The PDK used here is ASAP7 with modified .lib files: the timing, capacitance and power values were changed, while the .lef, .gds and wire RC files are unchanged. All results below are for the modified .lib, and differ from what the original PDK gives.

`config.mk`:
```
export PLATFORM = asap7
export DESIGN_NAME = dl11_host
export DESIGN_NICKNAME = d
export VERILOG_FILES = /design/src/rtl/dl11_pkg.sv /design/src/rtl/sync_bit.sv /design/src/rtl/dl11_host.sv
export SDC_FILE = /design/constraint.sdc
export NUM_CORES = 1
export LEC_CHECK = 0
export ABC_CLOCK_PERIOD_IN_PS = 530
export BUFFER_PORTS_ARGS = -buffer_cell BUFx2_ASAP7_75t_R
export CORE_UTILIZATION = 52
export CORNER = WC
export CTS_CLUSTER_DIAMETER = 25
export CTS_CLUSTER_SIZE = 10
export DETAILED_ROUTE_END_ITERATION = 7
export PLACE_DENSITY = 0.81
export SETUP_SLACK_MARGIN = 20.0
export SLEW_MARGIN = 0
export SYNTH_ARGS = -nofsm -noshare
export SYNTH_HDL_FRONTEND = slang
export SYNTH_HIERARCHICAL = 1
export SYNTH_MINIMUM_KEEP_SIZE = 0
export SYNTH_SLANG_ARGS = --single-unit
export WC_NLDM_LIB_FILES = /design/modified/asap7sc7p5t_AO_RVT_SS_nldm_211120.lib /design/modified/asap7sc7p5t_INVBUF_RVT_SS_nldm_220122.lib /design/modified/asap7sc7p5t_OA_RVT_SS_nldm_211120.lib /design/modified/asap7sc7p5t_SIMPLE_RVT_SS_nldm_211120.lib /design/modified/asap7sc7p5t_SEQ_RVT_SS_nldm_220123.lib
```
`constraint.sdc`:
```
# times in ps, capacitances in fF
create_clock -name clk_i -period 530 [get_ports clk_i]
set_input_delay 26.5 -clock clk_i [delete_from_list [all_inputs] [get_ports clk_i]]
set_output_delay 26.5 -clock clk_i [all_outputs]
set_load 2 [all_outputs]
```
`src/rtl/dl11_pkg.sv`:
```
// Shared constants and state types for the DL11 console host register block.
package dl11_pkg;

  localparam logic [2:0] RcsrOff = 3'd0;
  localparam logic [2:0] RbufOff = 3'd2;
  localparam logic [2:0] XcsrOff = 3'd4;
  localparam logic [2:0] XbufOff = 3'd6;

  localparam int unsigned DoneBit = 7;
  localparam int unsigned IeBit   = 6;
  localparam int unsigned ErrBit  = 15;
  localparam int unsigned OvrBit  = 14;

  typedef enum logic [1:0] {RxIdle, RxReq, RxRel} rx_state_t;
  typedef enum logic [1:0] {TxIdle, TxReq, TxRel, TxDrain} tx_state_t;

  function automatic logic [2:0] reg_off(input logic [1:0] sel);
    return {sel, 1'b0};
  endfunction

endpackage

```
`src/rtl/sync_bit.sv`:
```
// Multi-flop synchronizer for one level signal arriving from the uart clock domain.
module sync_bit #(
  parameter int unsigned Stages   = 2,
  parameter logic        ResetVal = 1'b0
) (
  input  logic clk_i,
  input  logic rst_ni,
  input  logic d_i,
  output logic q_o
);

  logic [Stages-1:0] sync_q;

  always_ff @(posedge clk_i or negedge rst_ni) begin
    if (!rst_ni) begin
      sync_q <= {Stages{ResetVal}};
    end else begin
      sync_q <= {sync_q[Stages-2:0], d_i};
    end
  end

  assign q_o = sync_q[Stages-1];

endmodule

```
`src/rtl/dl11_host.sv`:
```
// DL11 console register block driving the uart load/unload 4-phase handshakes.
// Optional RBUF OVERRUN/ERR flags are built when DL11_RBUF_ERR_EN is defined.
module dl11_host
  import dl11_pkg::*;
#(
  parameter logic [12:0] BaseAddr   = 13'o17560,
  parameter int unsigned SyncStages = 2
) (
  input  logic        clk_i,
  input  logic        rst_ni,
  input  logic [12:0] bus_addr_i,
  input  logic        bus_rd_i,
  input  logic        bus_wr_i,
  input  logic [15:0] bus_wdata_i,
  output logic [15:0] bus_rdata_o,
  output logic        bus_hit_o,
  output logic        rx_int_o,
  output logic        tx_int_o,
  output logic        ld_tx_req_o,
  input  logic        ld_tx_ack_i,
  output logic [7:0]  tx_data_o,
  input  logic        tx_empty_i,
  output logic        uld_rx_req_o,
  input  logic        uld_rx_ack_i,
  input  logic [7:0]  rx_data_i,
  input  logic        rx_empty_i
);

  logic tx_ack_s, tx_empty_s, rx_ack_s, rx_empty_s;

  // Acks reset high so a handshake left open by a reset must visibly close before re-arming.
  sync_bit #(.Stages(SyncStages), .ResetVal(1'b1)) u_sync_tx_ack (
    .clk_i(clk_i), .rst_ni(rst_ni), .d_i(ld_tx_ack_i), .q_o(tx_ack_s));
  sync_bit #(.Stages(SyncStages), .ResetVal(1'b1)) u_sync_tx_empty (
    .clk_i(clk_i), .rst_ni(rst_ni), .d_i(tx_empty_i), .q_o(tx_empty_s));
  sync_bit #(.Stages(SyncStages), .ResetVal(1'b1)) u_sync_rx_ack (
    .clk_i(clk_i), .rst_ni(rst_ni), .d_i(uld_rx_ack_i), .q_o(rx_ack_s));
  sync_bit #(.Stages(SyncStages), .ResetVal(1'b1)) u_sync_rx_empty (
    .clk_i(clk_i), .rst_ni(rst_ni), .d_i(rx_empty_i), .q_o(rx_empty_s));

  rx_state_t   rx_state_q, rx_state_d;
  tx_state_t   tx_state_q, tx_state_d;
  logic        uld_rx_req_q, uld_rx_req_d, ld_tx_req_q, ld_tx_req_d;
  logic        done_q, rx_ie_q, ready_q, ready_d, tx_ie_q;
  logic [7:0]  rbuf_q, tx_data_q, tx_data_d;
  logic [15:0] bus_rdata_q, rdata_mux;
  logic        bus_hit_q, rx_capture, rbuf_err, rbuf_ovr;

  logic       addr_hit, rd_hit, wr_hit, rbuf_rd, tx_accept;
  logic [2:0] off;
  logic       unused_bits;

  assign addr_hit  = (bus_addr_i[12:3] == BaseAddr[12:3]);
  assign off       = reg_off(bus_addr_i[2:1]);
  assign rd_hit    = bus_rd_i & addr_hit;
  assign wr_hit    = bus_wr_i & addr_hit;
  assign rbuf_rd   = rd_hit & (off == RbufOff);
  // READY is sampled pre-update, so a write coinciding with READY rising is dropped.
  assign tx_accept = wr_hit & (off == XbufOff) & ready_q;
  assign unused_bits = ^{bus_addr_i[0], bus_wdata_i[15:8]};

  always_comb begin
    rx_state_d   = rx_state_q;
    uld_rx_req_d = uld_rx_req_q;
    rx_capture   = 1'b0;
    unique case (rx_state_q)
      RxIdle: if (!rx_empty_s && !rx_ack_s) begin
        rx_state_d   = RxReq;
        uld_rx_req_d = 1'b1;
      end
      RxReq: if (rx_ack_s) begin
        rx_state_d   = RxRel;
        uld_rx_req_d = 1'b0;
        rx_capture   = 1'b1;
      end
      RxRel: if (!rx_ack_s) rx_state_d = RxIdle;
      default: rx_state_d = RxIdle;
    endcase
  end

  always_comb begin
    tx_state_d  = tx_state_q;
    ld_tx_req_d = ld_tx_req_q;
    ready_d     = ready_q;
    tx_data_d   = tx_data_q;
    unique case (tx_state_q)
      TxIdle: if (tx_accept) begin
        tx_state_d  = TxReq;
        ld_tx_req_d = 1'b1;
        ready_d     = 1'b0;
        tx_data_d   = bus_wdata_i[7:0];
      end
      TxReq: if (tx_ack_s) begin
        tx_state_d  = TxRel;
        ld_tx_req_d = 1'b0;
      end
      TxRel:   if (!tx_ack_s) tx_state_d = TxDrain;
      TxDrain: if (tx_empty_s) begin
        tx_state_d = TxIdle;
        ready_d    = 1'b1;
      end
      default: tx_state_d = TxIdle;
    endcase
  end

  always_comb begin
    rdata_mux = '0;
    unique case (off)
      RcsrOff: begin
        rdata_mux[DoneBit] = done_q;
        rdata_mux[IeBit]   = rx_ie_q;
      end
      RbufOff: begin
        rdata_mux[7:0]    = rbuf_q;
        rdata_mux[ErrBit] = rbuf_err;
        rdata_mux[OvrBit] = rbuf_ovr;
      end
      XcsrOff: begin
        rdata_mux[DoneBit] = ready_q;
        rdata_mux[IeBit]   = tx_ie_q;
      end
      default: rdata_mux = '0;
    endcase
  end

  always_ff @(posedge clk_i or negedge rst_ni) begin
    if (!rst_ni) begin
      rx_state_q   <= RxIdle;
      tx_state_q   <= TxIdle;
      uld_rx_req_q <= 1'b0;
      ld_tx_req_q  <= 1'b0;
      ready_q      <= 1'b1;
      tx_data_q    <= '0;
      done_q       <= 1'b0;
      rbuf_q       <= '0;
      rx_ie_q      <= 1'b0;
      tx_ie_q      <= 1'b0;
      bus_rdata_q  <= '0;
      bus_hit_q    <= 1'b0;
    end else begin
      rx_state_q   <= rx_state_d;
      tx_state_q   <= tx_state_d;
      uld_rx_req_q <= uld_rx_req_d;
      ld_tx_req_q  <= ld_tx_req_d;
      ready_q      <= ready_d;
      tx_data_q    <= tx_data_d;
      // Capture outranks the clear-on-read of DONE.
      if (rx_capture) begin
        rbuf_q <= rx_data_i;
        done_q <= 1'b1;
      end else if (rbuf_rd) begin
        done_q <= 1'b0;
      end
      if (wr_hit && off == RcsrOff) rx_ie_q <= bus_wdata_i[IeBit];
      if (wr_hit && off == XcsrOff) tx_ie_q <= bus_wdata_i[IeBit];
      if (bus_rd_i) bus_rdata_q <= addr_hit ? rdata_mux : 16'h0000;
      if (bus_rd_i || bus_wr_i) bus_hit_q <= addr_hit;
    end
  end

`ifdef DL11_RBUF_ERR_EN
  logic err_q, ovr_q;

  always_ff @(posedge clk_i or negedge rst_ni) begin
    if (!rst_ni) begin
      err_q <= 1'b0;
      ovr_q <= 1'b0;
    end else if (rx_capture) begin
      if (done_q) begin
        err_q <= 1'b1;
        ovr_q <= 1'b1;
      end
    end else if (rbuf_rd) begin
      err_q <= 1'b0;
      ovr_q <= 1'b0;
    end
  end

  assign rbuf_err = err_q;
  assign rbuf_ovr = ovr_q;
`else
  assign rbuf_err = 1'b0;
  assign rbuf_ovr = 1'b0;
`endif

  assign bus_rdata_o  = bus_rdata_q;
  assign bus_hit_o    = bus_hit_q;
  assign rx_int_o     = done_q & rx_ie_q;
  assign tx_int_o     = ready_q & tx_ie_q;
  assign ld_tx_req_o  = ld_tx_req_q;
  assign uld_rx_req_o = uld_rx_req_q;
  assign tx_data_o    = tx_data_q;

endmodule

```
`asap7_excerpts/config.mk`:
```
# Excerpt of asap7/config.mk
# The design's config.mk overrides what is set with ?=.
export DONT_USE_CELLS          = *x1p*_ASAP7* *xp*_ASAP7*
export DONT_USE_CELLS          += SDF* ICG*
export IO_PLACER_H             ?= M4
export IO_PLACER_V             ?= M5
export PLACE_DENSITY ?= 0.60
export MIN_ROUTING_LAYER       ?= M2
export MIN_CLK_ROUTING_LAYER   ?= M4
export MAX_ROUTING_LAYER       ?= M7
```
`asap7_excerpts/tech.lef`:
```
# Excerpt of asap7/lef/asap7_tech_1x_201209.lef
LAYER M1
  TYPE ROUTING ;
  DIRECTION VERTICAL ;
  PITCH 0.036 ;
  WIDTH 0.018 ;
END M1
LAYER M2
  TYPE ROUTING ;
  DIRECTION HORIZONTAL ;
  WIDTH 0.018 ;
  PITCH 0.045 0.036 ;
END M2
LAYER M3
  TYPE ROUTING ;
  DIRECTION VERTICAL ;
  PITCH 0.036 ;
  WIDTH 0.018 ;
END M3
LAYER M4
  TYPE ROUTING ;
  DIRECTION HORIZONTAL ;
  PITCH 0.048 ;
  WIDTH 0.024 ;
END M4
LAYER M5
  TYPE ROUTING ;
  DIRECTION VERTICAL ;
  PITCH 0.048 ;
  WIDTH 0.024 ;
END M5
LAYER M6
  TYPE ROUTING ;
  DIRECTION HORIZONTAL ;
  PITCH 0.064 ;
  WIDTH 0.032 ;
END M6
LAYER M7
  TYPE ROUTING ;
  DIRECTION VERTICAL ;
  PITCH 0.064 ;
  WIDTH 0.032 ;
  TYPE ROUTING ;
  DIRECTION VERTICAL ;
END M7
# Excerpt of asap7/lef/asap7sc7p5t_28_R_1x_220121a.lef
SITE asap7sc7p5t
  CLASS CORE ;
  SIZE 0.054 BY 0.270 ;
END asap7sc7p5t
```
`asap7_excerpts/setRC.tcl`:
```
# Excerpt of asap7/setRC.tcl
# kohm/um and fF/um, for estimates until the routed wires are extracted.
set_layer_rc -layer M2 -resistance 4.62311E-02 -capacitance 1.84542E-01
set_layer_rc -layer M3 -resistance 3.63251E-02 -capacitance 1.53955E-01
set_layer_rc -layer M4 -resistance 2.03083E-02 -capacitance 1.89434E-01
set_layer_rc -layer M5 -resistance 1.93005E-02 -capacitance 1.71593E-01
set_layer_rc -layer M6 -resistance 1.18619E-02 -capacitance 1.76146E-01
set_layer_rc -layer M7 -resistance 1.25311E-02 -capacitance 1.47030E-01
set_wire_rc -signal -resistance 3.23151E-02 -capacitance 1.73323E-01
set_wire_rc -clock -resistance 5.13971E-02 -capacitance 1.44549E-01
```
`asap7_excerpts/modified/cells.lib`:
```
/* modified .lib: these are not the original PDK's values */
/* An excerpt, not the whole library; the values are the modified ones that the flow read. It holds,
   for a selection of cell families, the type with the most instances after synthesis (run 1). Some
   cells of the worst setup path after layout (run 1) are included. Delay tables are given for some
   arcs of that path, cut to the rows and columns near its slews and loads. Where several tables fit
   an arc's edges, the slowest sets its delay; tables that set no delay on this path are left out.
   Further tables are examples, with their first few index points only. Units and nominal
   conditions, the same in each file, are given once. Everything else is left out. */
/* /design/modified/asap7sc7p5t_AO_RVT_SS_nldm_211120.lib (modified) */
library (asap7sc7p5t_AO_RVT_SS_nldm_211120) {
  delay_model : table_lookup;
  capacitive_load_unit (1,ff);
  leakage_power_unit : "1pW";
  time_unit : "1ps";
  voltage_unit : "1V";
  nom_voltage : 0.63;
  lu_table_template (delay_template_7x7_x1) {
    variable_1 : input_net_transition;
    variable_2 : total_output_net_capacitance;
  }
  power_lut_template (power_template_7x7_x1) {
    variable_1 : input_transition_time;
    variable_2 : total_output_net_capacitance;
  }
  cell (AO21x1_ASAP7_75t_R) {
    area : 0.08748;
    leakage_power () {
      value : 1053.08;
    }
    pin (Y) {
      direction : output;
      function : "(A1 * A2) + (B)";
      max_capacitance : 46.08;
      internal_power () {
        related_pin : "B";
        when : "(!A1 * !A2)";
        rise_power (power_template_7x7_x1) {
          index_1 ("5, 10");
          index_2 ("0.72, 1.44, 2.88");
          values ( \
            "0.0701823, 0.0724846, 0.0742441", \
            "0.0681493, 0.0705407, 0.0724665" \
          );
        }
      }
    }
    pin (A1) {
      direction : input;
      capacitance : 0.432185;
    }
    pin (A2) {
      direction : input;
      capacitance : 0.443732;
    }
    pin (B) {
      direction : input;
      capacitance : 0.444478;
    }
  }
  cell (AO21x2_ASAP7_75t_R) {
    area : 0.10206;
    pin (Y) {
      direction : output;
      function : "(A1 * A2) + (B)";
      max_capacitance : 92.16;
      timing () {
        related_pin : "B";
        timing_sense : positive_unate;
        timing_type : combinational;
        when : "(!A1 * A2)";
        cell_fall (delay_template_7x7_x1) {
          index_1 ("20, 40, 80");
          index_2 ("1.44, 2.88");
          values ( \
            "65.2423, 73.5067", \
            "72.9136, 81.1448", \
            "85.4655, 94.0294" \
          );
        }
      }
    }
    pin (A1) {
      direction : input;
      capacitance : 0.432561;
    }
    pin (A2) {
      direction : input;
      capacitance : 0.444936;
    }
    pin (B) {
      direction : input;
      capacitance : 0.445442;
    }
  }
  cell (AOI21x1_ASAP7_75t_R) {
    area : 0.11664;
    pin (Y) {
      direction : output;
      function : "(!A1 * !B) + (!A2 * !B)";
      max_capacitance : 23.04;
      timing () {
        related_pin : "A1";
        timing_sense : negative_unate;
        timing_type : combinational;
        cell_fall (delay_template_7x7_x1) {
          index_1 ("20, 40, 80, 160");
          index_2 ("0.36, 0.72");
          values ( \
            "21.849, 24.7654", \
            "28.5747, 32.5632", \
            "37.6324, 42.9266", \
            "50.0131, 57.0829" \
          );
        }
      }
    }
    pin (A1) {
      direction : input;
      capacitance : 0.864738;
    }
    pin (A2) {
      direction : input;
      capacitance : 0.743696;
    }
    pin (B) {
      direction : input;
      capacitance : 0.895734;
    }
  }
}
/* /design/modified/asap7sc7p5t_INVBUF_RVT_SS_nldm_220122.lib (modified) */
library (asap7sc7p5t_INVBUF_RVT_SS_nldm_211120) {
  lu_table_template (delay_template_7x7_x1) {
    variable_1 : input_net_transition;
    variable_2 : total_output_net_capacitance;
  }
  power_lut_template (power_template_7x7_x1) {
    variable_1 : input_transition_time;
    variable_2 : total_output_net_capacitance;
  }
  cell (BUFx2_ASAP7_75t_R) {
    area : 0.0729;
    leakage_power () {
      value : 1112.68;
    }
    pin (Y) {
      direction : output;
      function : "A";
      max_capacitance : 92.16;
    }
    pin (A) {
      direction : input;
      capacitance : 0.430525;
    }
  }
  cell (BUFx3_ASAP7_75t_R) {
    area : 0.08748;
    pin (Y) {
      direction : output;
      function : "A";
      max_capacitance : 92.16;
      timing () {
        related_pin : "A";
        timing_sense : positive_unate;
        timing_type : combinational;
        cell_rise (delay_template_7x7_x1) {
          index_1 ("40, 80");
          index_2 ("2.88, 5.76, 11.52");
          values ( \
            "49.6658, 58.4632, 75.1475", \
            "62.6778, 71.7077, 88.5195" \
          );
        }
      }
    }
    pin (A) {
      direction : input;
      capacitance : 0.499551;
    }
  }
  cell (INVx1_ASAP7_75t_R) {
    area : 0.04374;
    leakage_power () {
      value : 813.232;
    }
    pin (Y) {
      direction : output;
      function : "!A";
      max_capacitance : 46.08;
      timing () {
        related_pin : "A";
        timing_sense : negative_unate;
        timing_type : combinational;
        cell_rise (delay_template_7x7_x1) {
          index_1 ("20, 40, 80, 160");
          index_2 ("1.44, 2.88");
          values ( \
            "27.0389, 39.5761", \
            "36.2154, 49.8228", \
            "48.602, 67.3974", \
            "64.6124, 90.8747" \
          );
        }
      }
      internal_power () {
        related_pin : "A";
        rise_power (power_template_7x7_x1) {
          index_1 ("5, 10, 20");
          index_2 ("0.72, 1.44");
          values ( \
            "0.115054, 0.11683", \
            "0.111765, 0.114297", \
            "0.107997, 0.109747" \
          );
        }
      }
    }
    pin (A) {
      direction : input;
      capacitance : 0.422499;
    }
  }
}
/* /design/modified/asap7sc7p5t_OA_RVT_SS_nldm_211120.lib (modified) */
library (asap7sc7p5t_OA_RVT_SS_nldm_211120) {
  lu_table_template (delay_template_7x7_x1) {
    variable_1 : input_net_transition;
    variable_2 : total_output_net_capacitance;
  }
  cell (OA211x2_ASAP7_75t_R) {
    area : 0.11664;
    leakage_power () {
      value : 1728.43;
    }
    pin (Y) {
      direction : output;
      function : "(A1 * B * C) + (A2 * B * C)";
      max_capacitance : 92.16;
      timing () {
        related_pin : "A1";
        timing_sense : positive_unate;
        timing_type : combinational;
        cell_rise (delay_template_7x7_x1) {
          index_1 ("5, 10");
          index_2 ("1.44, 2.88, 5.76");
          values ( \
            "43.509, 51.0122, 63.5719", \
            "45.1046, 52.5894, 65.1643" \
          );
        }
      }
    }
    pin (A1) {
      direction : input;
      capacitance : 0.339388;
    }
    pin (A2) {
      direction : input;
      capacitance : 0.361052;
    }
    pin (B) {
      direction : input;
      capacitance : 0.273706;
    }
    pin (C) {
      direction : input;
      capacitance : 0.281367;
    }
  }
}
/* /design/modified/asap7sc7p5t_SIMPLE_RVT_SS_nldm_211120.lib (modified) */
library (asap7sc7p5t_SIMPLE_RVT_SS_nldm_211120) {
  lu_table_template (delay_template_7x7_x1) {
    variable_1 : input_net_transition;
    variable_2 : total_output_net_capacitance;
  }
  cell (AND3x1_ASAP7_75t_R) {
    area : 0.08748;
    leakage_power () {
      value : 1206.24;
    }
    pin (Y) {
      direction : output;
      function : "(A * B * C)";
      max_capacitance : 46.08;
    }
    pin (A) {
      direction : input;
      capacitance : 0.510261;
    }
    pin (B) {
      direction : input;
      capacitance : 0.475354;
    }
    pin (C) {
      direction : input;
      capacitance : 0.474619;
    }
  }
  cell (AND5x2_ASAP7_75t_R) {
    area : 0.2916;
    pin (Y) {
      direction : output;
      function : "(A * B * C * D * E)";
      max_capacitance : 368.64;
      timing () {
        related_pin : "B";
        timing_sense : positive_unate;
        timing_type : combinational;
        cell_rise (delay_template_7x7_x1) {
          index_1 ("20, 40, 80");
          index_2 ("5.76, 11.52");
          values ( \
            "121.037, 156.416", \
            "129.166, 164.538", \
            "144.362, 179.863" \
          );
        }
      }
    }
    pin (A) {
      direction : input;
      capacitance : 0.865657;
    }
    pin (B) {
      direction : input;
      capacitance : 0.823146;
    }
    pin (C) {
      direction : input;
      capacitance : 0.848453;
    }
    pin (D) {
      direction : input;
      capacitance : 0.820246;
    }
    pin (E) {
      direction : input;
      capacitance : 0.807305;
    }
  }
  cell (NAND2x1_ASAP7_75t_R) {
    area : 0.08748;
    leakage_power () {
      value : 1193.28;
    }
    pin (Y) {
      direction : output;
      function : "(!A) + (!B)";
      max_capacitance : 46.08;
      timing () {
        related_pin : "A";
        timing_sense : negative_unate;
        timing_type : combinational;
        cell_rise (delay_template_7x7_x1) {
          index_1 ("5, 10");
          index_2 ("0.72, 1.44");
          values ( \
            "17.8135, 23.4619", \
            "19.7702, 25.4671" \
          );
        }
      }
    }
    pin (A) {
      direction : input;
      capacitance : 0.712172;
    }
    pin (B) {
      direction : input;
      capacitance : 0.711822;
    }
  }
  cell (NOR2x1_ASAP7_75t_R) {
    area : 0.08748;
    leakage_power () {
      value : 987.347;
    }
    pin (Y) {
      direction : output;
      function : "(!A * !B)";
      max_capacitance : 46.08;
      timing () {
        related_pin : "A";
        timing_sense : negative_unate;
        timing_type : combinational;
        cell_rise (delay_template_7x7_x1) {
          index_1 ("5, 10");
          index_2 ("0.72, 1.44, 2.88");
          values ( \
            "21.1959, 28.2641, 42.2461", \
            "23.6767, 30.7973, 44.8368" \
          );
        }
      }
    }
    pin (A) {
      direction : input;
      capacitance : 0.648741;
    }
    pin (B) {
      direction : input;
      capacitance : 0.659401;
    }
  }
  cell (OR3x1_ASAP7_75t_R) {
    area : 0.08748;
    leakage_power () {
      value : 901.305;
    }
    pin (Y) {
      direction : output;
      function : "(A) + (B) + (C)";
      max_capacitance : 46.08;
      timing () {
        related_pin : "A";
        timing_sense : positive_unate;
        timing_type : combinational;
        cell_rise (delay_template_7x7_x1) {
          index_1 ("5, 10");
          index_2 ("0.72, 1.44");
          values ( \
            "33.4964, 41.9822", \
            "36.533, 45.0606" \
          );
        }
      }
    }
    pin (A) {
      direction : input;
      capacitance : 0.466802;
    }
    pin (B) {
      direction : input;
      capacitance : 0.434268;
    }
    pin (C) {
      direction : input;
      capacitance : 0.43471;
    }
  }
  cell (TIEHIx1_ASAP7_75t_R) {
    area : 0.04374;
    leakage_power () {
      value : 1.34294;
    }
    pin (H) {
      direction : output;
      function : "1";
    }
  }
  cell (XOR2x2_ASAP7_75t_R) {
    area : 0.16038;
    leakage_power () {
      value : 2468.65;
    }
    pin (Y) {
      direction : output;
      function : "(A * !B) + (!A * B)";
      max_capacitance : 92.16;
      timing () {
        related_pin : "A";
        timing_sense : positive_unate;
        timing_type : combinational;
        when : "!B";
        cell_rise (delay_template_7x7_x1) {
          index_1 ("5, 10");
          index_2 ("1.44, 2.88, 5.76");
          values ( \
            "52.4825, 62.1831, 78.8971", \
            "54.7967, 64.4765, 81.1787" \
          );
        }
      }
    }
    pin (A) {
      direction : input;
      capacitance : 0.779475;
    }
    pin (B) {
      direction : input;
      capacitance : 0.829064;
    }
  }
}
/* /design/modified/asap7sc7p5t_SEQ_RVT_SS_nldm_220123.lib (modified) */
library (asap7sc7p5t_SEQ_RVT_SS_nldm_220123) {
  lu_table_template (delay_template_7x7) {
    variable_1 : input_net_transition;
    variable_2 : total_output_net_capacitance;
  }
  power_lut_template (passive_power_template_7x1) {
    variable_1 : input_transition_time;
  }
  cell (DFFASRHQNx1_ASAP7_75t_R) {
    area : 0.37908;
    leakage_power () {
      value : 2883.16;
    }
    pin (QN) {
      direction : output;
      function : "IQN";
      max_capacitance : 46.08;
      timing () {
        related_pin : "CLK";
        timing_sense : non_unate;
        timing_type : rising_edge;
        cell_fall (delay_template_7x7) {
          index_1 ("40, 80");
          index_2 ("1.44, 2.88, 5.76");
          values ( \
            "105.198, 119.837, 140.984", \
            "116.582, 131.222, 152.391" \
          );
        }
      }
    }
    pin (CLK) {
      direction : input;
      capacitance : 0.381904;
      internal_power () {
        when : "(!D * !RESETN * !SETN * !QN)";
        rise_power (passive_power_template_7x1) {
          index_1 ("5, 10, 20");
          values ( \
            "0.271703, 0.269691, 0.266504" \
          );
        }
      }
    }
    pin (D) {
      direction : input;
      capacitance : 0.464474;
    }
    pin (RESETN) {
      direction : input;
      capacitance : 0.619542;
    }
    pin (SETN) {
      direction : input;
      capacitance : 0.903241;
    }
    ff (IQN,IQNN) {
      clear : "!SETN";
      clocked_on : "CLK";
      next_state : "!D";
      preset : "!RESETN";
    }
  }
}
```
The following results are with the modified .lib, not the original.
Word level (Yosys, flattened, before mapping)
Cells that the tools add are included.
Word-level totals
  bits in registers: 51
  input port bits: 45
  logic and storage cells: 83
Operators by class
  equal/unequal tests: 16
  mux-type cells: 25
  bitwise operators: 7
  reductions and logical operators: 19
Operators by type and width (count)
  two-way mux 2 bit: 7
  case mux 2 bit (3 select lines): 2
  AND reduction 3 bit: 4
  == test 10 bit, second input constant: 1
  == test 2 bit, second input constant: 5
  two-way mux 1 bit: 10
  two-way mux 8 bit: 1
  inequality test 2 bit, second input constant: 4
  case mux 2 bit (4 select lines): 1
  nonzero test 2 bit: 4
  AND 1 bit: 7
  == test 2 x 1 -> 1 bit, second input constant: 3
  two-way mux 6 bit: 1
  inequality test 2 x 1 -> 1 bit, second input constant: 3
  case mux 1 bit (2 select lines): 3
  zero test 2 bit: 2
  AND reduction 4 bit: 1
  logical AND 1 bit: 3
  zero test 3 bit: 1
  zero test 1 bit: 2
  AND reduction 2 bit: 1
  logical OR 1 bit: 1

Depth between registers and ports, before layout
Gate-level depths: netlist (run 1).
  depth in word-level cells: 6
  gate-level depth with buffers: 6
  depth with buffers taken out: 5

By module
The synthesis (run 1) kept the hierarchy.
Modules (own cells, without submodules)
  dl11_host: instances 1, cells each 183, area each 25.938 um2, sequential area each 13.268 um2
  sync_bit: instances 4, cells each 5, area each 0.977 um2, sequential area each 0.758 um2

Worst setup path after synthesis (run 1)
OpenSTA, ideal clock, no wires.
  path kind: register to register
  start point: register ready_q
  end point: register tx_data_q[0], in the netlist tx_data_o[0]
  arrival: 441.5 ps
  setup slack: 51.7 ps
  stages on the path, launching flop included: 6
  clock period less this slack: 478.3 ps
  cells stage by stage: DFFASRHQNx1 > INVx1 > AND5x2 > AND2x4 > BUFx12f > AO21x2
On the way
  word-level cells in the longest chain between the ends: 2
Ends and longest elaborated chain
  start: declaration: line dl11_host.sv:44  | logic done_q, rx_ie_q, ready_q, ready_d, tx_ie_q;
  start signal: assignment: line dl11_host.sv:145  | ready_q <= ready_d;
  AND 1 bit: line dl11_host.sv:59  | assign tx_accept = wr_hit & (off == XbufOff) & ready_q;
  AND reduction 2 bit (no source line)
  end signal: assignment: line dl11_host.sv:146  | tx_data_q <= tx_data_d;
  end: declaration: line dl11_host.sv:45  | logic [7:0] rbuf_q, tx_data_q, tx_data_d;
Every way passes these cells.
A chain may end at the register's enable or synchronous reset.

Final worst setup path (run 1)
  start point: register ready_q
  end point: register tx_data_q[1], in the netlist tx_data_o[1]
Same word-level chain as after synthesis.

The excerpt's cells in the synthesized netlist (run 1)
Instances and area
  DFFASRHQNx1: count 43, total area 16.300 um2
  INVx1: count 36, total area 1.575 um2
  AO21x1: count 21, total area 1.837 um2
  NOR2x1: count 13, total area 1.137 um2
  AND3x1: count 12, total area 1.050 um2
  BUFx2: count 12, total area 0.875 um2
  AOI21x1: count 9, total area 1.050 um2
  AO21x2: count 9, total area 0.919 um2
  NAND2x1: count 9, total area 0.787 um2
  OA211x2: count 5, total area 0.583 um2
  TIEHIx1: count 5, total area 0.219 um2
  AND5x2: count 2, total area 0.583 um2
  OR3x1: count 2, total area 0.175 um2
  XOR2x2: count 1, total area 0.160 um2
  BUFx3: count 1, total area 0.087 um2
  other types (11): count 23, total area 2.508 um2
  all cells: count 203, total area 29.845 um2

Cell delays on the worst setup path of the routed design (run 1)
Loads are pin plus wire capacitance. Wire resistance can move a delay away from a plain table lookup.
Start of the path
  path kind: register to register
  clock arrival at the launching flip-flop: 102.0 ps
Arc by arc
  DFFASRHQNx1: pins CLK to QN, transitions rise to fall, wire delay to the input 0.0 ps, input slew 67.8 ps, fanout 3, load 2.44 fF, arc delay 123.2 ps, output arrival 225.2 ps
  INVx1: pins A to Y, transitions fall to rise, wire delay to the input 0.2 ps, input slew 57.9 ps, fanout 2, load 1.77 fF, arc delay 45.4 ps, output arrival 270.8 ps
  AND5x2: pins B to Y, transitions rise to rise, wire delay to the input 0.2 ps, input slew 55.2 ps, fanout 2, load 1.62 fF, arc delay 109.5 ps, output arrival 380.4 ps
  BUFx3: pins A to Y, transitions rise to rise, wire delay to the input 0.1 ps, input slew 46.9 ps, fanout 8, load 8.36 fF, arc delay 67.2 ps, output arrival 447.8 ps
  AOI21x1: pins A1 to Y, transitions rise to fall, wire delay to the input 2.6 ps, input slew 64.0 ps, fanout 1, load 0.69 fF, arc delay 38.4 ps, output arrival 488.8 ps
  AO21x2: pins B to Y, transitions fall to fall, wire delay to the input 0.1 ps, input slew 40.5 ps, fanout 1, load 0.55 fF, arc delay 68.0 ps, output arrival 556.8 ps
End of the path
  arrival: 556.9 ps
  data required time: 632.6 ps
  setup slack: 75.7 ps

The following results are with the modified .lib, not the original.
==> results of run 1 <==
## area by class of cell
class                   instances  share of cell area (%)
well taps                      54                    3.86
clock inverters                 2                   0.286
multi-input cells              95                    23.6
clock buffers                   6                    1.96
tie cells                      51                    5.47
repair buffers                107                    19.3
flip-flops and latches         43                    39.9
inverters                      44                    5.57
## critical path, stage by stage, from the launching register on
cell and delay, ps:
DFFASRHQNx1 123, INVx1 45, AND5x2 109, BUFx3 67, AOI21x1 38, AO21x2 68
## registers in the layout, indices dropped and copies added (netlist names), 2 cells and up
signal / flops
bus_rdata_o: 8
tx_data_o: 8
rbuf_q: 8
u_sync_tx_empty/sync_q: 2
tx_state_q: 2
rx_state_q: 2
u_sync_tx_ack/sync_q: 2
u_sync_rx_empty/sync_q: 2
u_sync_rx_ack/sync_q: 2
## where the power goes
| group | internal, W | total, W | switching, W |
|---|---|---|---|
| clock | 0.0000278 | 0.0000493 | 0.0000214 |
| combinational | 0.0000209 | 0.0000369 | 0.0000158 |
| sequential | 0.0000875 | 0.0000940 | 0.00000643 |
## stage by stage
step | cell area, sq um | total power, W
3_5_place_dp | 36.5 | 0.000128
4_1_cts | 40.2 | 0.000179
6_report | 40.8 | 0.000180
2_1_floorplan | 31.8 | 0.000119
3_3_place_gp | 36.5 | 0.000127
5_1_grt | 40.8 | 0.000185
## routing by layer
metal / track usage (%) / vias up / part of all wire (%)
M6: 0 / 0 / 0
M7: 0 / - / 0
M2: 15.4 / 1137 / 32
M3: 15.8 / 158 / 50
M1: - / 860 / -
M4: 3.77 / 37 / 12
M5: 3.60 / 0 / 5.6
## worst max-delay path by stage
stage              startpoint      endpoint  slack, ps  cells after the start
6_report              ready_q  tx_data_o[1]         76                      5
5_1_grt               ready_q  tx_data_o[5]         65                      5
4_1_cts               ready_q  tx_data_o[1]         78                      5
3_5_place_dp    bus_addr_i[8]  tx_data_o[3]         62                      5
3_3_place_gp   bus_addr_i[12]  tx_data_o[3]         61                      5
2_1_floorplan         ready_q  tx_data_o[0]         52                      5
## cell families (layout without fill, tap and decap cells)
logic type                after synthesis  count (layout)  synth area share, %
AOI/OAI and AO/OA                      48              48                 16.2
xor gates and xnor gates                1               1                0.537
buffers and inverters                  59             159                 12.2
DFF                                    43              43                 54.6
other                                   6              51                0.879
and+or+nand+nor                        46              46                 15.6
## cell usage after synthesis
| library cell | number | area share [%] |
|---|---|---|
| DFFASRHQNx1 | 43 | 55 |
| INVx1 | 36 | 5.3 |
| AO21x1 | 21 | 6.2 |
| NOR2x1 | 13 | 3.8 |
| AND3x1 | 12 | 3.5 |
| BUFx2 | 12 | 2.9 |
| AO21x2 | 9 | 3.1 |
| AOI21x1 | 9 | 3.5 |
| NAND2x1 | 9 | 2.6 |
| INVx4 | 8 | 2.3 |
| OA211x2 | 5 | 2.0 |
| TIEHIx1 | 5 | 0.73 |
| AND4x2 | 3 | 1.2 |
| AND2x2 | 2 | 0.59 |
| AND5x2 | 2 | 2.0 |
| OA21x2 | 2 | 0.68 |
| OAI21x1 | 2 | 0.78 |
| OR3x1 | 2 | 0.59 |
| AND2x4 | 1 | 0.49 |
| BUFx12f | 1 | 0.88 |
| BUFx3 | 1 | 0.29 |
| BUFx6f | 1 | 0.49 |
| NOR3x1 | 1 | 0.54 |
| OR2x2 | 1 | 0.29 |
| TIELOx1 | 1 | 0.15 |
| XOR2x2 | 1 | 0.54 |
## timing repair
item / in CTS / in global routing
hold buffers: 39 / 8
endpoints found under the setup margin: 0 / 0
hold endpoints to repair: 49 / 8
gates resized for setup: 0 / 0
setup buffers: 0 / 0
==> out/qor.yml, run 1 <==
clock_tree:
  worstSkewPairLatency_ps: 104
  tritoncts: "built"
  cts-buffers-inserted: 5
  htreeDepth: 2
  root_buffer: "BUFx2"
  cts.path.max_buffers: 2
  cts_sinks: 43
  clk_pin_slew_worst_paths_ps: 70
placed_design:
  port-buffer-count: 56
  gp_congestion: 0.531
  place_inst: 347
  dp_slack_ps: 61.7
  hpwl_um: 392
power_and_ir_drop:
  power.leakage_nw: 292
  powerDensity_mw_per_mm2: 4420
  ir_worst_vdd_v: 0.00148
detailed_routing:
  drt-total-wl_um: 556
  route.m3.wl_um: 279
  wl_per_cell_um: 1.38
  drc_errors: 0
  vias_per_cell: 5.45
  wl_m4_um: 67
  drtAntennaViolNets: 0
  firstDrtPassIters: 4
  vias: 2192
  first_iter_violations: 17
  wl_m2_um: 177
sta:
  fin_tns_setup_ps: 0
  final-hold-violation-count: 0
  maxSlewHeadroom_pct: 24.7
  slew_viol_final: 0
  worstMarginPinSlew_ps: 241
  fin_crit_ps: 454
  finClkSkew_ps: 9.91
  worst_slack_ps: 75.7
  post-route-period-util_pct: 85.7
  fmax_mhz: 2200
  rsz0062_at_grt: "no"
  finalSetupViolations: 0
  holdWs_ps: 5.65
floorplan:
  die_area_sq_um: 91.7
  fp-row-count: 27
  start_util_pct: 54.5
  io_pins: 74
  die_y_um: 9.58
  die_width_um: 9.58
  core_area_sq_um: 54.7
finish:
  multi_input_area_sq_um: 9.64
  diodes: 0
  layout_commonest_cell: "BUFx2"
  mostFrequentLayoutCells: "BUFx2, DFFASRHQNx1, TIEHIx1, INVx1, AO21x1"
  area_growth_pct: 36.7
  nets: 392
  seq_area_sq_um: 16.3
  instances_no_fill: 402
  fin_util_pct: 74.6
  drive_gt1_share_pct: 42.5
  fillers: 272
worst_hold_path:
  hold_path_end: "done_q"
  hold_depth: 3
  hp-start: "bus_rd_i"
  min-delay-path-class: "input pin to flip-flop"
global_routing:
  gr-usage-all-layers_pct: 7.84
  grt_first_pass_wirelength_um: 886
  grt_pass1_vias: 2076
  grt_max_degree: 29
  grt.overflow.total: 0
synth:
  synth.distinct_cells: 26
  ys_ff_latch: 43
  syn_inst: 203
  avgSynthCellArea_sq_um: 0.147
  synth-seq-area-share_pct: 54.6
  yosys_warnings: 36
  synth_area_sq_um: 29.8
critical_path:
  path_class: "flip-flop to flip-flop"
  critPathMaxFanout: 8
  r2r_slack_ps: 76
  rr_endpoint: "tx_data_o[1]"
  r2r_start: "ready_q"
  crit_path_end_kind: "flip-flop"
  reg2regPathDepth: 5
  critPathRequiredTime_ps: 633
  start_kind: "flip-flop"
  critPathArrivalTime_ps: 557
run:
  maxCapViolCount: 0
outcome:
  status: "completed"
No activity file was read; power rests on OpenSTA's default activity.
==> run 2, diff against run 1 <==
ABC_AREA = 1   (was not set)
ABC_CLOCK_PERIOD_IN_PS = 470   (was 530)
CORE_UTILIZATION = 53   (was 52)
clock period = 470 ps   (was 530 ps; I/O delays follow)
The following results are with the modified .lib, not the original.
==> run 2 against run 1 <==
Effect of this change: worst setup slack lost 12 ps; clock power shrank 30%; sequential share of layout area shrank 3.6 points; non-clock buffer count grew 7; combinational power grew 22%; wire length shrank 2.2%; flip-flop and latch count is the same; final cell count grew 13%.
==> out/qor.yml, run 2 <==
outcome:
  status: "completed"
detailed_routing:
  drc_errors: 0
  firstDrtPassIters: 3
  wl_per_cell_um: 1.20
  drtAntennaViolNets: 0
  drt-total-wl_um: 544
  vias: 2322
  first_iter_violations: 20
  vias_per_cell: 5.13
finish:
  drive_gt1_share_pct: 37.0
  mostFrequentLayoutCells: "BUFx2, INVx1, DFFASRHQNx1, TIEHIx1, NAND2x1"
  layout_commonest_cell: "BUFx2"
  fin_area_sq_um: 44.8
  nets: 439
  area_growth_pct: 29.6
  diodes: 0
clock_tree:
  cts-buffers-inserted: 5
  htreeDepth: 2
  cts_sinks: 43
  worstSkewPairLatency_ps: 103
  tritoncts: "built"
  cts.path.max_buffers: 2
  root_buffer: "BUFx2"
  clk_pin_slew_worst_paths_ps: 69
critical_path:
  crit_path_end_kind: "flip-flop"
  critPathArrivalTime_ps: 478
  start_kind: "flip-flop"
  critPathRequiredTime_ps: 542
  path_class: "flip-flop to flip-flop"
  critPathMaxFanout: 9
sta:
  fin_tns_setup_ps: 0
  slew_viol_final: 0
  final-hold-violation-count: 0
  holdWs_ps: 10.4
  worst_slack_ps: 63.9
  rsz0062_at_grt: "no"
  maxSlewHeadroom_pct: 36.3
  post-route-period-util_pct: 86.4
  finClkSkew_ps: 10.3
  worstMarginPinSlew_ps: 204
  fin_crit_ps: 406
  fmax_mhz: 2460
  finalSetupViolations: 0
synth:
  synth_area_sq_um: 34.6
  avgSynthCellArea_sq_um: 0.138
  yosys_warnings: 36
  ys_ff_latch: 43
  synthArstFlopShare_pct: 100
  synth.distinct_cells: 24
  synth-seq-area-share_pct: 47.1
  synthTopCellsByCount: "INVx1, DFFASRHQNx1, NAND2x1"
  synthTopCellsByArea: "DFFASRHQNx1, OAI21x1, NAND2x1, INVx1, NOR2x1"
  yosys.area.top_type: "DFFASRHQNx1"
  syn_inst: 250
  synth_top_area_share_pct: 47.1
  yosysMostFrequentCell: "INVx1"
  synthFlopType: "DFFASRHQNx1"
global_routing:
  grt.overflow.total: 0
  grt_pass1_vias: 2274
  grt_busiest_layer: "M3"
  gr-usage-all-layers_pct: 7.11
  m4_usage_pct: 2.60
  grt_first_pass_wirelength_um: 927
  grt_use_m2_pct: 14.2
  m3_usage_pct: 14.6
  grt_max_degree: 35
floorplan:
  fp-row-count: 29
  core_area_sq_um: 63.0
  die_area_sq_um: 102
  start_util_pct: 54.9
  die_width_um: 10.1
  die_y_um: 10.1
  io_pins: 74
power_and_ir_drop:
  ir_worst_vdd_v: 0.00170
  powerDensity_mw_per_mm2: 4000
  power.leakage_nw: 335
run:
  maxCapViolCount: 0
placed_design:
  port-buffer-count: 56
  hpwl_um: 395
  gp_congestion: 0.503
  place_area_sq_um: 40.1
  dp_slack_ps: 71.5
worst_hold_path:
  min-delay-path-class: "input pin to async pin"
## run 2: cell count changes after synthesis, moves of 4 or more
cell | before | now
OA211x2 | 5 | 1
AND3x1 | 12 | 2
OA21x2 | 2 | 10
AOI21x1 | 9 | 0
OAI21x1 | 2 | 31
BUFx6f | 1 | 8
NAND3x1 | 0 | 4
OAI22x1 | 0 | 4
AO21x2 | 9 | 0
NAND2x1 | 9 | 36
AO21x1 | 21 | 3
INVx1 | 36 | 52
## run 2: layout make-up
type                    count  area (sq um)
fillers                   356          18.2
flip-flops and latches     43          16.3
multi-input cells         116          12.5
repair buffers            114          8.43
inverters                  63          3.15
tie cells                  51          2.23
well taps                  58          1.69
clock buffers               5         0.365
clock inverters             3         0.160
## run 2: per-stage QoR
stage          instances  utilization, %  power (W)
6_report             453            71.1   0.000179
5_1_grt              453            71.1   0.000186
4_1_cts              452            71.0   0.000180
3_5_place_dp         389            63.7   0.000140
3_3_place_gp         389            63.7   0.000139
2_1_floorplan        295               -   0.000145
## run 2: report_power, final
part / switching [W] / internal [W]
Combinational: 0.0000211 / 0.0000239
Clock: 0.0000229 / 0.0000118
Sequential: 0.00000616 / 0.0000930
## run 2: final timing paths
kind	cells after the start	startpoint	end	slack, ps
max	5	tx_state_q[1]	ready_q	64
min	4	rst_ni	ready_q	10
max reg2reg	5	tx_state_q[1]	ready_q	64
min reg2reg	1	u_sync_tx_empty/sync_q[0]	u_sync_tx_empty/sync_q[1]	71
max in group asynchronous	5	rst_ni	tx_data_o[0]	333
min in group clk_i	5	bus_wdata_i[7]	tx_data_o[7]	16
## run 2: what timing repair did
action                                  4_1_cts  5_1_grt
endpoints found under the setup margin        0        0
hold endpoints to repair                     68        1
hold buffers                                 55        1
setup buffers                                 0        0
## run 2: logic make-up after synthesis
| kind of cell | count (synthesis) | synth area share [%] |
|---|---|---|
| AND/OR/NAND/NOR | 67 | 19.9 |
| buffers and inverters | 85 | 16.0 |
| flip-flops | 43 | 47.1 |
| AO/OA/AOI/OAI | 49 | 16.2 |
| other | 6 | 0.759 |
## run 2: metal layers
layer / part of all wire, % / vias up / wire [um]
M7: 0 / - / 0
M4: 9.0 / 49 / 49
M1: - / 964 / -
M3: 49 / 111 / 269
M6: 0 / 0 / 0
M2: 34 / 1196 / 187
M5: 6.8 / 2 / 37
## run 2: critical path, stage by stage (launching register included)
cell,delay (ps)
DFFASRHQNx1,128
NAND2x1,35
NOR3x1,55
INVx2,77
NOR2x1,55
OAI21x1,26
==> run 3, diff against run 2 <==
MAX_ROUTING_LAYER = M5   (was not set)
The following results are with the modified .lib, not the original.
==> run 3 against run 2 <==
Effect of this change: flip-flop and latch count is the same; largest power group unchanged; die area unchanged; critical path type unchanged; worst setup slack worse by 16 ps; maximum frequency is 3.7% lower; combinational power about the same.
==> out/qor.yml, run 3 (synthesis gave the netlist of run 2 again) <==
critical_path:
  critPathArrivalTime_ps: 500
  critPathMaxFanout: 9
  path_class: "flip-flop to flip-flop"
  start_kind: "flip-flop"
  crit_path_end_kind: "flip-flop"
  critPathRequiredTime_ps: 548
placed_design:
  place_inst: 389
  gp_congestion: 0.537
  hpwl_um: 406
  port-buffer-count: 56
  place_area_sq_um: 40.1
  dp_slack_ps: 67.5
global_routing:
  grt_first_pass_wirelength_um: 1000
  grt_max_degree: 35
  gr-usage-all-layers_pct: 10.1
  grt.overflow.total: 0
  grt_pass1_vias: 2356
detailed_routing:
  drc_errors: 0
  vias: 2361
  drtAntennaViolNets: 0
  wl_m4_um: 52
  first_iter_violations: 31
  vias_per_cell: 5.20
  drt-total-wl_um: 591
  wl_m2_um: 193
  wl_per_cell_um: 1.30
  route.m3.wl_um: 297
  firstDrtPassIters: 3
clock_tree:
  clk_pin_slew_worst_paths_ps: 77
  cts_sinks: 43
  holdBufCountCts: 56
  cts.path.max_buffers: 2
  htreeDepth: 2
  root_buffer: "BUFx2"
  worstSkewPairLatency_ps: 110
  post-cts-setup-buffer-count: 0
  tritoncts: "built"
  cts-buffers-inserted: 5
sta:
  post-route-period-util_pct: 89.7
  finClkSkew_ps: 12.5
  slew_viol_final: 0
  rsz0062_at_grt: "no"
  worstMarginPinSlew_ps: 205
  fin_crit_ps: 422
  worst_slack_ps: 48.2
  final-hold-violation-count: 0
  fin_tns_setup_ps: 0
  finalSetupViolations: 0
  fmax_mhz: 2370
  maxSlewHeadroom_pct: 36.0
power_and_ir_drop:
  power.leakage_nw: 343
  ir_worst_vdd_v: 0.00165
  powerDensity_mw_per_mm2: 4500
floorplan:
  die_width_um: 10.1
  io_pins: 74
  core_area_sq_um: 63.0
  fp-row-count: 29
  start_util_pct: 54.9
  die_y_um: 10.1
  die_area_sq_um: 102
finish:
  mostFrequentLayoutCells: "BUFx2, INVx1, DFFASRHQNx1, TIEHIx1, NAND2x1"
  nets: 440
  seq_area_sq_um: 16.3
  area_growth_pct: 31.1
  diodes: 0
  fin_util_pct: 72.0
  layout_commonest_cell: "BUFx2"
  drive_gt1_share_pct: 37.6
  multi_input_area_sq_um: 12.5
  fillers: 370
  fin_area_sq_um: 45.3
  instances_no_fill: 454
run:
  maxCapViolCount: 0
outcome:
  status: "completed"
worst_hold_path:
  min-delay-path-class: "input pin to flip-flop"
==> run 3: changes by cell type in the layout (fill, tap and decap cells not counted) <==
cell    previous run  this run
BUFx24             0         1
INVx4              8        10
INVx3              1         0
INVx1             54        52
BUFx2            115       116
==> run 3: per-layer routing <==
metal	part of all wire (%)	vias to the layer above	track usage [%]
M1	-	966	-
M2	33	1222	15.1
M3	50	120	16.0
M4	8.8	53	2.92
M5	8.0	0	3.97
M6	0	0	-
M7	0	-	-
==> run 3: path summary, 6_finish.rpt <==
path,slack [ps],to,startpoint,cells past startpoint
max,48,ready_q,tx_state_q[1],5
min,8,tx_ie_q,bus_addr_i[9],6
max reg2reg,48,ready_q,tx_state_q[1],5
min reg2reg,71,u_sync_tx_empty/sync_q[1],u_sync_tx_empty/sync_q[0],1
max in group asynchronous,307,tx_data_o[1],rst_ni,6
min in group asynchronous,37,ready_q,rst_ni,5
==> run 3: critical path, cell delays in order (launching register included) <==
cell and delay (ps):
DFFASRHQNx1 131, NAND2x1 36, NOR3x1 59, INVx2 80
NOR2x1 57, OAI21x1 27
==> run 3: final cells by class <==
type,count,area share [%]
inverters,63,6.95
clock buffers,6,1.77
flip-flops and latches,43,36.0
well taps,58,3.73
repair buffers,115,18.8
clock inverters,2,0.386
tie cells,51,4.92
multi-input cells,116,27.5
==> run 3: metrics by stage <==
stage / power [W] / hold slack (ps)
after detailed placement: 0.000140 / 37.8
after CTS: 0.000204 / 1.10
after floorplan: 0.000145 / -20.6
after global placement: 0.000139 / 37.6
final: 0.000204 / 8.29
after global routing: 0.000211 / 0.764
==> run 3: where the power goes <==
group	switching (W)	internal, W	leakage (nW)
clock	0.0000264	0.0000324	11.9
sequential	0.00000633	0.0000931	68.5
combinational	0.0000213	0.0000240	262
total	0.0000540	0.000149	343
